## src/rtl/flash_read_arbiter_pkg.sv

```systemverilog
// flash_read_arbiter_pkg: shared flash constants, arbiter states and sizing helper
package flash_read_arbiter_pkg;
  localparam int FLASH_ADDR_WIDTH = 24;
  localparam logic [7:0] RESP_ERR_BYTE = 8'hFF;
  typedef enum logic [1:0] {
    WAIT_SETUP = 2'd0,
    IDLE       = 2'd1,
    READ       = 2'd2,
    GAP        = 2'd3
  } arb_state_t;
  function automatic int idx_w(input int n);
    return n > 1 ? $clog2(n) : 1;
  endfunction
endpackage

```

## src/rtl/flash_read_arbiter_rr_pick.sv

```systemverilog
// flash_read_arbiter_rr_pick: round-robin winner search starting after last grant
module flash_read_arbiter_rr_pick #(
  parameter int N  = 2,
  parameter int IW = 1
) (
  input  logic [N-1:0]  req,
  input  logic [IW-1:0] last,
  output logic [N-1:0]  gnt,
  output logic [IW-1:0] idx,
  output logic          any
);
  always_comb begin
    gnt = '0;
    idx = '0;
    any = 1'b0;
    for (int k = 1; k <= N; k++) begin
      if (!any && req[(int'(last) + k) % N]) begin
        any = 1'b1;
        idx = IW'((int'(last) + k) % N);
        gnt[(int'(last) + k) % N] = 1'b1;
      end
    end
  end
endmodule

```

## src/rtl/flash_read_arbiter.sv

```systemverilog
// flash_read_arbiter: round-robin sharing of the qspi_flash read port with per-read timeout
module flash_read_arbiter
  import flash_read_arbiter_pkg::*;
#(
  parameter int NUM_REQ    = 2,
  parameter int ADDR_WIDTH = FLASH_ADDR_WIDTH,
  parameter int TIMEOUT    = 1024
) (
  input  logic                          clk,
  input  logic                          resetn,
  input  logic [NUM_REQ-1:0]            req_valid,
  input  logic [NUM_REQ*ADDR_WIDTH-1:0] req_addr,
  output logic [NUM_REQ-1:0]            req_ready,
  output logic [NUM_REQ-1:0]            resp_valid,
  output logic [7:0]                    resp_data,
  output logic                          resp_err,
  output logic                          busy,
  input  logic                          flash_setup_done,
  input  logic                          flash_data_ready,
  input  logic [7:0]                    flash_data,
  output logic [ADDR_WIDTH-1:0]         flash_addr,
  output logic                          flash_do_read
);
  localparam int IW = idx_w(NUM_REQ);
  localparam int TW = $clog2(TIMEOUT) + 1;
  arb_state_t state;
  logic [IW-1:0] last_grant, grant, pick_idx;
  logic [NUM_REQ-1:0] pick_gnt;
  logic pick_any;
  logic [TW-1:0] timer;
  flash_read_arbiter_rr_pick #(.N(NUM_REQ), .IW(IW)) u_pick (
    .req (req_valid),
    .last(last_grant),
    .gnt (pick_gnt),
    .idx (pick_idx),
    .any (pick_any)
  );
  // accept is combinational so the requester sees req_ready in the cycle it wins
  assign req_ready = (state == IDLE && flash_setup_done && pick_any) ? pick_gnt : '0;
  always_ff @(posedge clk or negedge resetn) begin
    if (!resetn) begin
      state         <= WAIT_SETUP;
      last_grant    <= IW'(NUM_REQ - 1);
      grant         <= '0;
      timer         <= '0;
      flash_addr    <= '0;
      flash_do_read <= 1'b0;
      resp_valid    <= '0;
      resp_data     <= '0;
      resp_err      <= 1'b0;
      busy          <= 1'b0;
    end else begin
      resp_valid <= '0;
      if (!flash_setup_done) begin
        state         <= WAIT_SETUP;
        flash_do_read <= 1'b0;
        busy          <= 1'b1;
        if (state == READ) begin
          resp_valid <= NUM_REQ'(1) << grant;
          resp_data  <= RESP_ERR_BYTE;
          resp_err   <= 1'b1;
          last_grant <= grant;
        end
      end else begin
        case (state)
          WAIT_SETUP: begin
            state <= IDLE;
            busy  <= 1'b0;
          end
          IDLE: begin
            busy <= pick_any;
            if (pick_any) begin
              flash_addr    <= req_addr[int'(pick_idx)*ADDR_WIDTH +: ADDR_WIDTH];
              grant         <= pick_idx;
              flash_do_read <= 1'b1;
              timer         <= '0;
              state         <= READ;
            end
          end
          READ: begin
            timer <= (timer == '1) ? timer : timer + TW'(1);
            // data_ready outranks an expiring timer in the same cycle
            if (flash_data_ready || timer == TW'(TIMEOUT - 1)) begin
              resp_valid    <= NUM_REQ'(1) << grant;
              resp_data     <= flash_data_ready ? flash_data : RESP_ERR_BYTE;
              resp_err      <= !flash_data_ready;
              flash_do_read <= 1'b0;
              last_grant    <= grant;
              state         <= GAP;
            end
          end
          default: begin
            state <= IDLE;
            busy  <= 1'b0;
          end
        endcase
      end
    end
  end
endmodule

```

## config.mk

```make
export PLATFORM = asap7
export DESIGN_NAME = flash_read_arbiter
export DESIGN_NICKNAME = d
export VERILOG_FILES = /design/src/rtl/flash_read_arbiter_pkg.sv /design/src/rtl/flash_read_arbiter_rr_pick.sv /design/src/rtl/flash_read_arbiter.sv
export SDC_FILE = /design/constraint.sdc
export NUM_CORES = 1
export LEC_CHECK = 0
export ABC_CLOCK_PERIOD_IN_PS = 190
export BUFFER_PORTS_ARGS = -buffer_cell BUFx2_ASAP7_75t_R
export CORE_ASPECT_RATIO = 1.1
export CORE_MARGIN = 1.2
export CORE_UTILIZATION = 28
export CORNER = BC
export CTS_BUF_LIST = BUFx8_ASAP7_75t_R
export CTS_CLUSTER_SIZE = 14
export DETAILED_ROUTE_END_ITERATION = 10
export PLACE_DENSITY = 0.58
export SLEW_MARGIN = 25
export SYNTH_ARGS = -nofsm -noshare
export SYNTH_HDL_FRONTEND = slang
export SYNTH_SLANG_ARGS = --single-unit
```

## constraint.sdc

```tcl
# times in ps, capacitances in fF
create_clock -name clk -period 190 [get_ports clk]
set_input_delay 19 -clock clk [delete_from_list [all_inputs] [get_ports clk]]
set_output_delay 19 -clock clk [all_outputs]
set_load 3 [all_outputs]
```

==> metrics, run 1 <==
DRC Markers 0; leak pwr 29.9 nW; Max Clock Freq 5330 MHz; Hold Startpoint flash_data[4]; placed cell areas 54.1 µm²; dpl cells 549; Cells after Synth 298; outcome completed; reg2reg end timer[9]$_DFFE_PN0P_; Antenna Nets Post-Route 0; Reg area 19.7 µm²; final hold violation count 0; CP arrival 169 ps; drt pass-1 iters 4; port bufs 100; Synth Area per Inst 0.136 µm²; Via density 5.60; RSZ-0062 raised after global routing yes; cts bufs inserted 5; io pins 101; MaxCap Viol Count 0; post-route design area 57.1 µm²; ANT cells 0; worst reg2reg path depth 8; CP endpoint kind primary output; fin crit share 0.988; Multi-input gate area 16.1 µm²; Post-Layout Cell Count 577; Max transition margin 0.710; Pins Over Slew Limit 0; synthesized flop and latch total 52; WHS Endpoint resp_data[4]$_DFFE_PN0P_; commonest cells after routing, fill and taps aside BUFx2 (110), INVx1 (81), DFFASRHQNx1 (52), TIEHIx1 (52); Starting DRT DRC Count 31; via count 3230; setup violators final 0; sequential area share after synthesis 0.485; Crit path required time 171 ps; Total GRT Usage 0.0547; area delta synth->final 40.4%; share of post-route cells with drive strength above 1 0.400; final net count 546; M2 Routed Length 335 µm; effective utilization at floorplan 0.287; Die Ht 15.0 µm; most common cell after layout, fill and taps aside BUFx2; Synth top area share 0.485; vias in the first global route 3278; CP Max Fanout 2; root buf cell BUFx8; DR WL M4 67 µm; synth warn 1; Synth area leaders DFFASRHQNx1 (48%), INVx1 (8.6%), OA211x2 (8.6%); Post-synth top flop DFFASRHQNx1; largest net degree at the start of global routing 28; die area 209 µm²; clk slew on worst S/H paths 15 ps; fin util 0.403; gpl congestion 0.566; Crit Path Class reg2out; M3 wire length 462 µm; reg2reg setup slack 3 ps; CTS H-tree lvls 2; first-pass GRT wire length 1490 µm; CP startpoint kind flip-flop; Fillers 762; DIE WIDTH 13.9 µm; pwr/cell area 22400 nW/µm²; Std-Cell Rows 46; Final TNS setup 0 ps; Yosys top cell by area DFFASRHQNx1; CTS tree done; Yosys cell types 31; Max VDD drop 4520 µV; WHS 4.12 ps; Worst Hold Class in2reg; launching point of the worst reg2reg path state[1]$_DFFE_PN0P_; Clock Latency Late Sink 38 ps; asr flop ratio synth 1.00; Worst Skew 2.50 ps; clock sink total 52; wirelength, routed 922 µm; Slew @ Worst Pin 92.9 ps; hold path cells 4; drt wl/cell 1.60 µm; grt ovf 0; core area 142 µm²; Tmin final 188 ps; Synth Cell Area 40.6 µm²; clk buf depth 2; post-detail-place hpwl 730 µm
cell type report:
cell class / count / share of cell area
Clock buffer: 6 / 0.0184
Clock inverter: 2 / 0.00230
Inverter: 82 / 0.0634
Multi-Input combinational cell: 149 / 0.283
Sequential cell: 52 / 0.346
Tap cell: 92 / 0.0470
Tie cell: 52 / 0.0399
Timing Repair Buffer: 142 / 0.201
per-stage QoR:
| step | power, W | worst slack (ps) |
|---|---|---|
| 2_1_floorplan | 0.000822 | 1.15 |
| 3_3_place_gp | 0.000994 | 10.1 |
| 3_5_place_dp | 0.000999 | 8.44 |
| 4_1_cts | 0.00129 | 0.806 |
| 5_1_grt | 0.00133 | -3.84 |
| 6_report | 0.00128 | 2.36 |
report_power, final:
part / leakage [nW] / switching [W] / internal (W)
combinational: 22.8 / 0.000248 / 0.000204
clock: 0.995 / 0.000135 / 0.000148
sequential: 6.10 / 0.0000694 / 0.000475
registers in the layout, summed over array words and instances, names as in the netlist, 2 cells and up:
signal and count:
timer 11, resp_data 8, resp_valid 2, flash_addr 24, state 2
critical path, stage by stage (launching register included):
cell and delay, ps:
DFFASRHQNx1 46, INVx2 7, OR3x1 23, NOR2x1 13
BUFx6f 14, AND2x4 14, BUFx6f 12
cell usage after synthesis, types with 2 or more instances:
master / instances
INVx2: 2
OAI21x1: 5
INVx1: 80
AOI22x1: 8
OA211x2: 30
AOI211x1: 2
OR4x1: 3
OR2x2: 2
BUFx6f: 2
AND3x1: 4
DFFASRHQNx1: 52
AOI21x1: 27
OA21x2: 2
AO21x1: 5
BUFx2: 11
AND2x2: 4
OR3x1: 8
NAND2x1: 30
NOR2x1: 9
routing by layer:
metal,track usage,part of all wire
M2,0.111,0.36
M3,0.114,0.50
M4,0.0175,0.073
M5,0.0232,0.062
M6,0,0
M7,0,0
worst max path at each step:
| stage | from | to | slack (ps) | cells after the start |
|---|---|---|---|---|
| final | state[1]$_DFFE_PN0P_ | req_ready[1] | 2 | 6 |
| after global routing | state[1]$_DFFE_PN0P_ | req_ready[1] | -4 | 6 |
| after CTS | state[1]$_DFFE_PN0P_ | timer[9]$_DFFE_PN0P_ | 0.8 | 7 |
| after detailed placement | timer[4]$_DFFE_PN0P_ | timer[9]$_DFFE_PN0P_ | 8 | 5 |
| after global placement | timer[4]$_DFFE_PN0P_ | timer[9]$_DFFE_PN0P_ | 10 | 5 |
| after floorplan | timer[8]$_DFFE_PN0P_ | resp_data[0]$_DFFE_PN0P_ | 1 | 5 |
kinds of logic (layout without fill, tap and decap cells):
group           Yosys count  in the layout  share of synthesized area
buf+inv                  96            232                      0.119
simple gates             66             66                      0.147
compound gates           83             83                      0.248
other cells               1             52                    0.00108
flops                    52             52                      0.485
repair_timing:
| item | in CTS | in global routing |
|---|---|---|
| setup buffers | 7 | 2 |
| hold endpoints to repair | 33 | 0 |
| gates resized for setup | 3 | 0 |
| pin swaps | 4 | 2 |
| setup endpoints to repair | 1 | 6 |
| hold buffers | 10 | 0 |
| gates cloned | 1 | 0 |
No activity file was read; power rests on OpenSTA's default activity.
==> inputs of run 2 (changes only) <==
Settings changed: ABC_CLOCK_PERIOD_IN_PS 190 to 210, BUFFER_PORTS_ARGS -buffer_cell BUFx2_ASAP7_75t_R to not set, DONT_BUFFER_PORTS set to 1, PLACE_DENSITY 0.58 to 0.5.
Clock period 190 ps to 210 ps, I/O delays scaled along.
==> run 2 against run 1 <==
First-iteration DRC count up 68%; worst setup slack better by 6.6 ps; global-route usage down 0.20 points; critical path depth down 1; critical path type unchanged; largest cell class unchanged; largest power group unchanged; highest routed layer unchanged.
==> metrics, run 2 (synthesis gave the netlist of run 1 again) <==
outcome completed (unchanged); setup violators final 0 (unchanged); grt M2 use 0.107 (was 0.111); Tmin final 201 ps; effective utilization at floorplan 0.287 (unchanged); worst path bufs/invs 2 (was 3); ANT cells 0 (unchanged); CP endpoint kind primary output (unchanged); CP startpoint kind flip-flop (unchanged); Antenna Nets Post-Route 0 (unchanged); leak pwr 25.3 nW (was 29.9 nW); gpl congestion 0.563 (was 0.566); CP arrival 180 ps (was 169 ps); core area 142 µm² (unchanged); vias in the first global route 2995 (was 3278); root buf cell BUFx8 (unchanged); M3 Use GR 0.106 (was 0.114); Via density 5.79 (was 5.60); post-CTS resize count 0 (was 3); Std-Cell Rows 46 (unchanged); via count 2997 (was 3230); DIE WIDTH 13.9 µm (unchanged); max FFs per register 24 (unchanged); Crit path required time 189 ps (was 171 ps); clk slew on worst S/H paths 18 ps (was 15 ps); Post-Layout Cell Count 518 (was 577); fin crit share 0.958; Die Ht 15.0 µm (unchanged); DRC Markers 0 (unchanged); routing usage on M4 0.0121 (was 0.0175); share of post-route cells with drive strength above 1 0.319 (was 0.400); top flop regs flash_addr x24, timer x11, resp_data x8 (unchanged); post-detail-place hpwl 688 µm (was 730 µm); Max transition margin 0.367 (was 0.710); MaxCap Viol Count 0 (unchanged); dpl cells 439 (was 549); worst-path cell chain INVx2 -> OR3x1 -> NOR2x1 -> BUFx6f -> AND2x2 (was INVx2 -> OR3x1 -> NOR2x1 -> BUFx6f -> AND2x4 -> BUFx6f); port bufs 0 (was 100); final net count 487 (was 546); Starting DRT DRC Count 52 (was 31); biggest cell delay along the critical path 47 ps (was 46 ps); commonest cells after routing, fill and taps aside INVx1 (80), BUFx2 (67), DFFASRHQNx1 (52), TIEHIx1 (52) (was BUFx2 (110), INVx1 (81), DFFASRHQNx1 (52), TIEHIx1 (52)); gr busiest metal M2 (was M3); clock sink total 52 (unchanged); most common cell after layout, fill and taps aside INVx1 (was BUFx2); CTS tree done (unchanged); cts bufs inserted 5 (unchanged); area delta synth->final 28.0% (was 40.4%); io pins 101 (unchanged); drt pass-1 iters 3 (was 4); clk buf depth 2 (unchanged); die area 209 µm² (unchanged); first-pass GRT wire length 1420 µm (was 1490 µm); final hold violation count 0 (unchanged); family with the most delay on the worst path simple AND/OR/NAND/NOR gates (unchanged); Total GRT Usage 0.0527 (was 0.0547); WHS 0.963 ps (was 4.12 ps); Max Clock Freq 4970 MHz; pwr/cell area 20400 nW/µm² (was 22400 nW/µm²); CP Max Fanout 28 (was 2); wirelength, routed 898 µm (was 922 µm); Max VDD drop 4580 µV (was 4520 µV); largest net degree at the start of global routing 53 (was 28); CTS H-tree lvls 2 (unchanged); Pins Over Slew Limit 0 (unchanged); Top reg by flops flash_addr (unchanged); grt ovf 0 (unchanged); RSZ-0062 raised after global routing no (was yes); Final TNS setup 0 ps (unchanged); Worst Skew 3.33 ps (was 2.50 ps); drt wl/cell 1.73 µm (was 1.60 µm); Worst Hold Class in2reg (unchanged); CP max-delay cell DFFASRHQNx1 (unchanged); Slew @ Worst Pin 203 ps (was 92.9 ps); Crit Path Class reg2out (unchanged); Clock Latency Late Sink 39 ps (was 38 ps)
==> run 2: cell types whose count changed in the layout (fill, tap and decap cells not counted), sizes merged <==
| cell | change |
|---|---|
| INV | +1 |
| BUF | -60 |
==> run 2: path summary, 6_finish.rpt <==
kind | depth (start not counted) | start | slack, ps | to
min in group asynchronous | 1 | resetn | 2 | flash_addr[3]$_DFFE_PN0P_
hold / removal | 3 | flash_setup_done | 1 | state[1]$_DFFE_PN0P_
setup / recovery | 5 | state[1]$_DFFE_PN0P_ | 9 | req_ready[1]
hold reg to reg | 1 | resp_data[0]$_DFFE_PN0P_ | 39 | resp_data[0]$_DFFE_PN0P_
max in group asynchronous | 1 | resetn | 122 | last_grant$_DFFE_PN1P_
setup reg to reg | 5 | timer[8]$_DFFE_PN0P_ | 14 | resp_data[2]$_DFFE_PN0P_
==> run 2: per-stage QoR <==
step	power, W	setup slack [ps]	cell area (µm²)	utilization
after floorplan	0.000743	18.0	42.9	-
after global placement	0.000778	18.8	45.6	0.322
after detailed placement	0.000782	16.5	45.6	0.322
after CTS	0.00107	0.689	51.7	0.365
after global routing	0.00110	2.63	52.0	0.368
final	0.00106	8.92	52.0	0.368
==> run 2: what timing repair did <==
| item | in CTS | in global routing |
|---|---|---|
| hold endpoints to repair | 88 | 0 |
| setup endpoints to repair | 0 | 1 |
| setup buffers | 0 | 4 |
| hold buffers | 67 | 0 |
==> run 2: routing by layer <==
layer	part of all wire	vias up	routed length (µm)
M1	-	1153	-
M2	0.36	1608	327
M3	0.48	162	435
M4	0.059	74	53
M5	0.091	0	82
M6	0	0	0
M7	0	-	0
==> run 2: layout make-up <==
class	count	area, µm²
repair buffers	83	6.52
flip-flops and latches	52	19.7
inverters	82	3.62
clock inverters	3	0.277
well taps	92	2.68
fillers	729	89.5
multi-input cells	149	16.1
clock buffers	5	0.875
tie cells	52	2.27
==> run 2: worst register-to-register path, stage by stage (launching register included) <==
cell	delay, ps
DFFASRHQNx1	52
OR4x1	37
OR4x1	33
AO21x1	17
BUFx3	25
AOI22x1	17
==> run 2: report_power, final <==
part	total, W	internal [W]	leakage [nW]	switching, W
combinational	0.000311	0.000113	18.3	0.000198
sequential	0.000497	0.000430	6.10	0.0000669
clock	0.000254	0.000118	0.973	0.000136
total	0.00106	0.000661	25.3	0.000401
==> inputs of run 3 (changes only) <==
Settings changed: ABC_AREA set to 1.
==> run 3 against run 2 <==
Sequential share of layout area is 1.3 points lower; sequential cell count stayed put; critical path type unchanged; largest power group unchanged; global-route usage is 0.43 points lower; highest routed layer unchanged; worst setup slack better by 3.4 ps; first-iteration DRC count is 37% higher.
==> metrics, run 3 <==
outcome completed (unchanged); cts bufs inserted 5 (unchanged); top cells by count, synth INVx1 (93), DFFASRHQNx1 (52), OAI21x1 (39), OA21x2 (36), AO21x1 (28) (was INVx1 (80), DFFASRHQNx1 (52), NAND2x1 (30), OA211x2 (30), AOI21x1 (27)); leak pwr 26.0 nW (was 25.3 nW); wirelength, routed 873 µm (was 898 µm); most common cell after layout, fill and taps aside INVx1 (unchanged); Synth top area share 0.449 (was 0.485); grt ovf 0 (unchanged); Total GRT Usage 0.0484 (was 0.0527); post-route design area 53.8 µm² (was 52.0 µm²); drt wl/cell 1.63 µm (was 1.73 µm); CP startpoint kind flip-flop (unchanged); final net count 500 (was 487); worst path bufs/invs 2 (unchanged); DRC Markers 0 (unchanged); Post-synth top flop DFFASRHQNx1 (unchanged); biggest cell delay along the critical path 49 ps (was 47 ps); share of post-route cells with drive strength above 1 0.292 (was 0.319); Cells after Synth 339 (was 298); ANT cells 0 (unchanged); CP Max Fanout 4 (was 28); MaxCap Viol Count 0 (unchanged); Synth Cell Area 43.9 µm² (was 40.6 µm²); most numerous cell in the Yosys netlist INVx1 (unchanged); placed cell areas 49.7 µm² (was 45.6 µm²); synthesized flop and latch total 52 (unchanged); CTS H-tree lvls 2 (unchanged); clock sink total 52 (unchanged); Tmin final 198 ps (was 201 ps); Yosys top cell by area DFFASRHQNx1 (unchanged); vias in the first global route 2919 (was 2995); Max VDD drop 5370 µV (was 4580 µV); Final TNS setup 0 ps (unchanged); DIE WIDTH 14.3 µm (was 13.9 µm); drt pass-1 iters 4 (was 3); clk buf depth 2 (unchanged); setup violators final 0 (unchanged); max FFs per register 24 (unchanged); Pins Over Slew Limit 0 (unchanged); effective utilization at floorplan 0.285 (was 0.287); Top reg by flops flash_addr (unchanged); root buf cell BUFx8 (unchanged); final hold violation count 0 (unchanged); pwr/cell area 21900 nW/µm² (was 20400 nW/µm²); Worst Hold Class in2reg (unchanged); Clock Latency Late Sink 38 ps (was 39 ps); area delta synth->final 22.5% (was 28.0%); Slew @ Worst Pin 197 ps (was 203 ps); Via density 5.55 (was 5.79); Max transition margin 0.383 (was 0.367); io pins 101 (unchanged); synth warn 1 (unchanged); WHS 1.35 ps (was 0.963 ps); Worst Skew 2.33 ps (was 3.33 ps); clk slew on worst S/H paths 15 ps (was 18 ps); port bufs 0 (unchanged); RSZ-0062 raised after global routing no (unchanged); CP arrival 177 ps (was 180 ps); Die Ht 15.5 µm (was 15.0 µm); Max Clock Freq 5060 MHz (was 4970 MHz); commonest cells after routing, fill and taps aside INVx1 (93), DFFASRHQNx1 (52), TIEHIx1 (52) (was INVx1 (80), BUFx2 (67), DFFASRHQNx1 (52), TIEHIx1 (52)); Crit path required time 189 ps (about the same); sequential area share after synthesis 0.449 (was 0.485); Crit Path Class reg2out (unchanged); core area 154 µm² (was 142 µm²); Std-Cell Rows 48 (was 46); gpl congestion 0.525 (was 0.563); die area 223 µm² (was 209 µm²); worst-path cell chain INVx3 -> NOR2x1 -> NAND2x1 -> NOR2x2 -> INVx2 -> NOR2x1 (was INVx2 -> OR3x1 -> NOR2x1 -> BUFx6f -> AND2x2); fin crit share 0.941 (was 0.958); top flop regs flash_addr x24, timer x11, resp_data x8 (unchanged); Antenna Nets Post-Route 0 (unchanged); Starting DRT DRC Count 71 (was 52); Synth area leaders DFFASRHQNx1 (45%), OAI21x1 (10%), INVx1 (9.3%) (was DFFASRHQNx1 (48%), INVx1 (8.6%), OA211x2 (8.6%)); via count 2967 (was 2997); post-detail-place hpwl 670 µm (was 688 µm); first-pass GRT wire length 1410 µm (was 1420 µm); asr flop ratio synth 1.00 (unchanged); largest net degree at the start of global routing 53 (unchanged); CP endpoint kind primary output (unchanged); CP max-delay cell DFFASRHQNx1 (unchanged); crit-path most repeated cell NOR2x1; family with the most delay on the worst path simple AND/OR/NAND/NOR gates (unchanged); CTS tree done (unchanged); Yosys cell types 28 (was 31); Synth Area per Inst 0.130 µm² (was 0.136 µm²)
run 3: worst reg2reg max path, delay by kind of cell (launching register included):
family / cells / stage delay (ps)
flops: 1 / 49
buf+inv: 3 / 48
simple gates: 3 / 47
compound gates: 3 / 40
run 3: final timing paths:
kind,startpoint,end,slack (ps),cells after the start
worst max-delay path,state[1]$_DFFE_PN0P_,req_ready[1],12,6
worst min-delay path,flash_setup_done,state[0]$_DFFE_PN0P_,1,3
worst max register to register,state[1]$_DFFE_PN0P_,flash_addr[4]$_DFFE_PN0P_,12,9
worst min register to register,flash_do_read$_DFFE_PN0P_,flash_do_read$_DFFE_PN0P_,38,1
max in group asynchronous,resetn,last_grant$_DFFE_PN1P_,119,1
min in group asynchronous,resetn,flash_addr[21]$_DFFE_PN0P_,5,1
run 3: what timing repair did:
| action | in CTS | in global routing |
|---|---|---|
| hold endpoints to repair | 87 | 0 |
| setup buffers | 2 | 0 |
| hold buffers | 35 | 0 |
| gates resized for setup | 2 | 0 |
| endpoints found under the setup margin | 1 | 0 |
run 3: per-stage QoR:
| step | util | setup WS [ps] | std cells | power [W] |
|---|---|---|---|---|
| after floorplan | - | 20.9 | 390 | 0.000872 |
| after global placement | 0.323 | 12.2 | 490 | 0.000916 |
| after detailed placement | 0.323 | 7.30 | 490 | 0.000919 |
| after CTS | 0.350 | 12.0 | 535 | 0.00120 |
| after global routing | 0.350 | 6.77 | 535 | 0.00123 |
| final | 0.350 | 12.3 | 535 | 0.00118 |
run 3: kinds of logic (layout without fill, tap and decap cells):
| family | Yosys count | count (layout) | synth area share |
|---|---|---|---|
| other cells | 1 | 52 | 0.000995 |
| simple gates | 59 | 59 | 0.136 |
| compound gates | 113 | 113 | 0.274 |
| buf+inv | 110 | 159 | 0.126 |
| flops | 52 | 52 | 0.449 |
| xor+xnor | 4 | 4 | 0.0146 |
run 3: final cells by class:
cell class                      count  area (µm²)
Inverter                           96        4.33
Clock inverter                      3       0.423
Sequential cell                    52        19.7
Fill cell                         751         100
Multi-Input combinational cell    176        18.7
Clock buffer                        5       0.875
Tap cell                           96        2.80
Timing Repair Buffer               55        4.71
Tie cell                           52        2.27
run 3: power by group:
part / switching [W] / internal (W)
sequential: 0.0000357 / 0.000461
clock: 0.000133 / 0.000116
combinational: 0.000275 / 0.000160
run 3: layer usage:
metal	up-vias	wire length [µm]	global-route usage
M1	1177	-	-
M3	159	387	0.0900
M4	45	94	0.0281
M7	-	0	0
M6	0	0	0
M2	1586	344	0.103
M5	0	47	0.0170
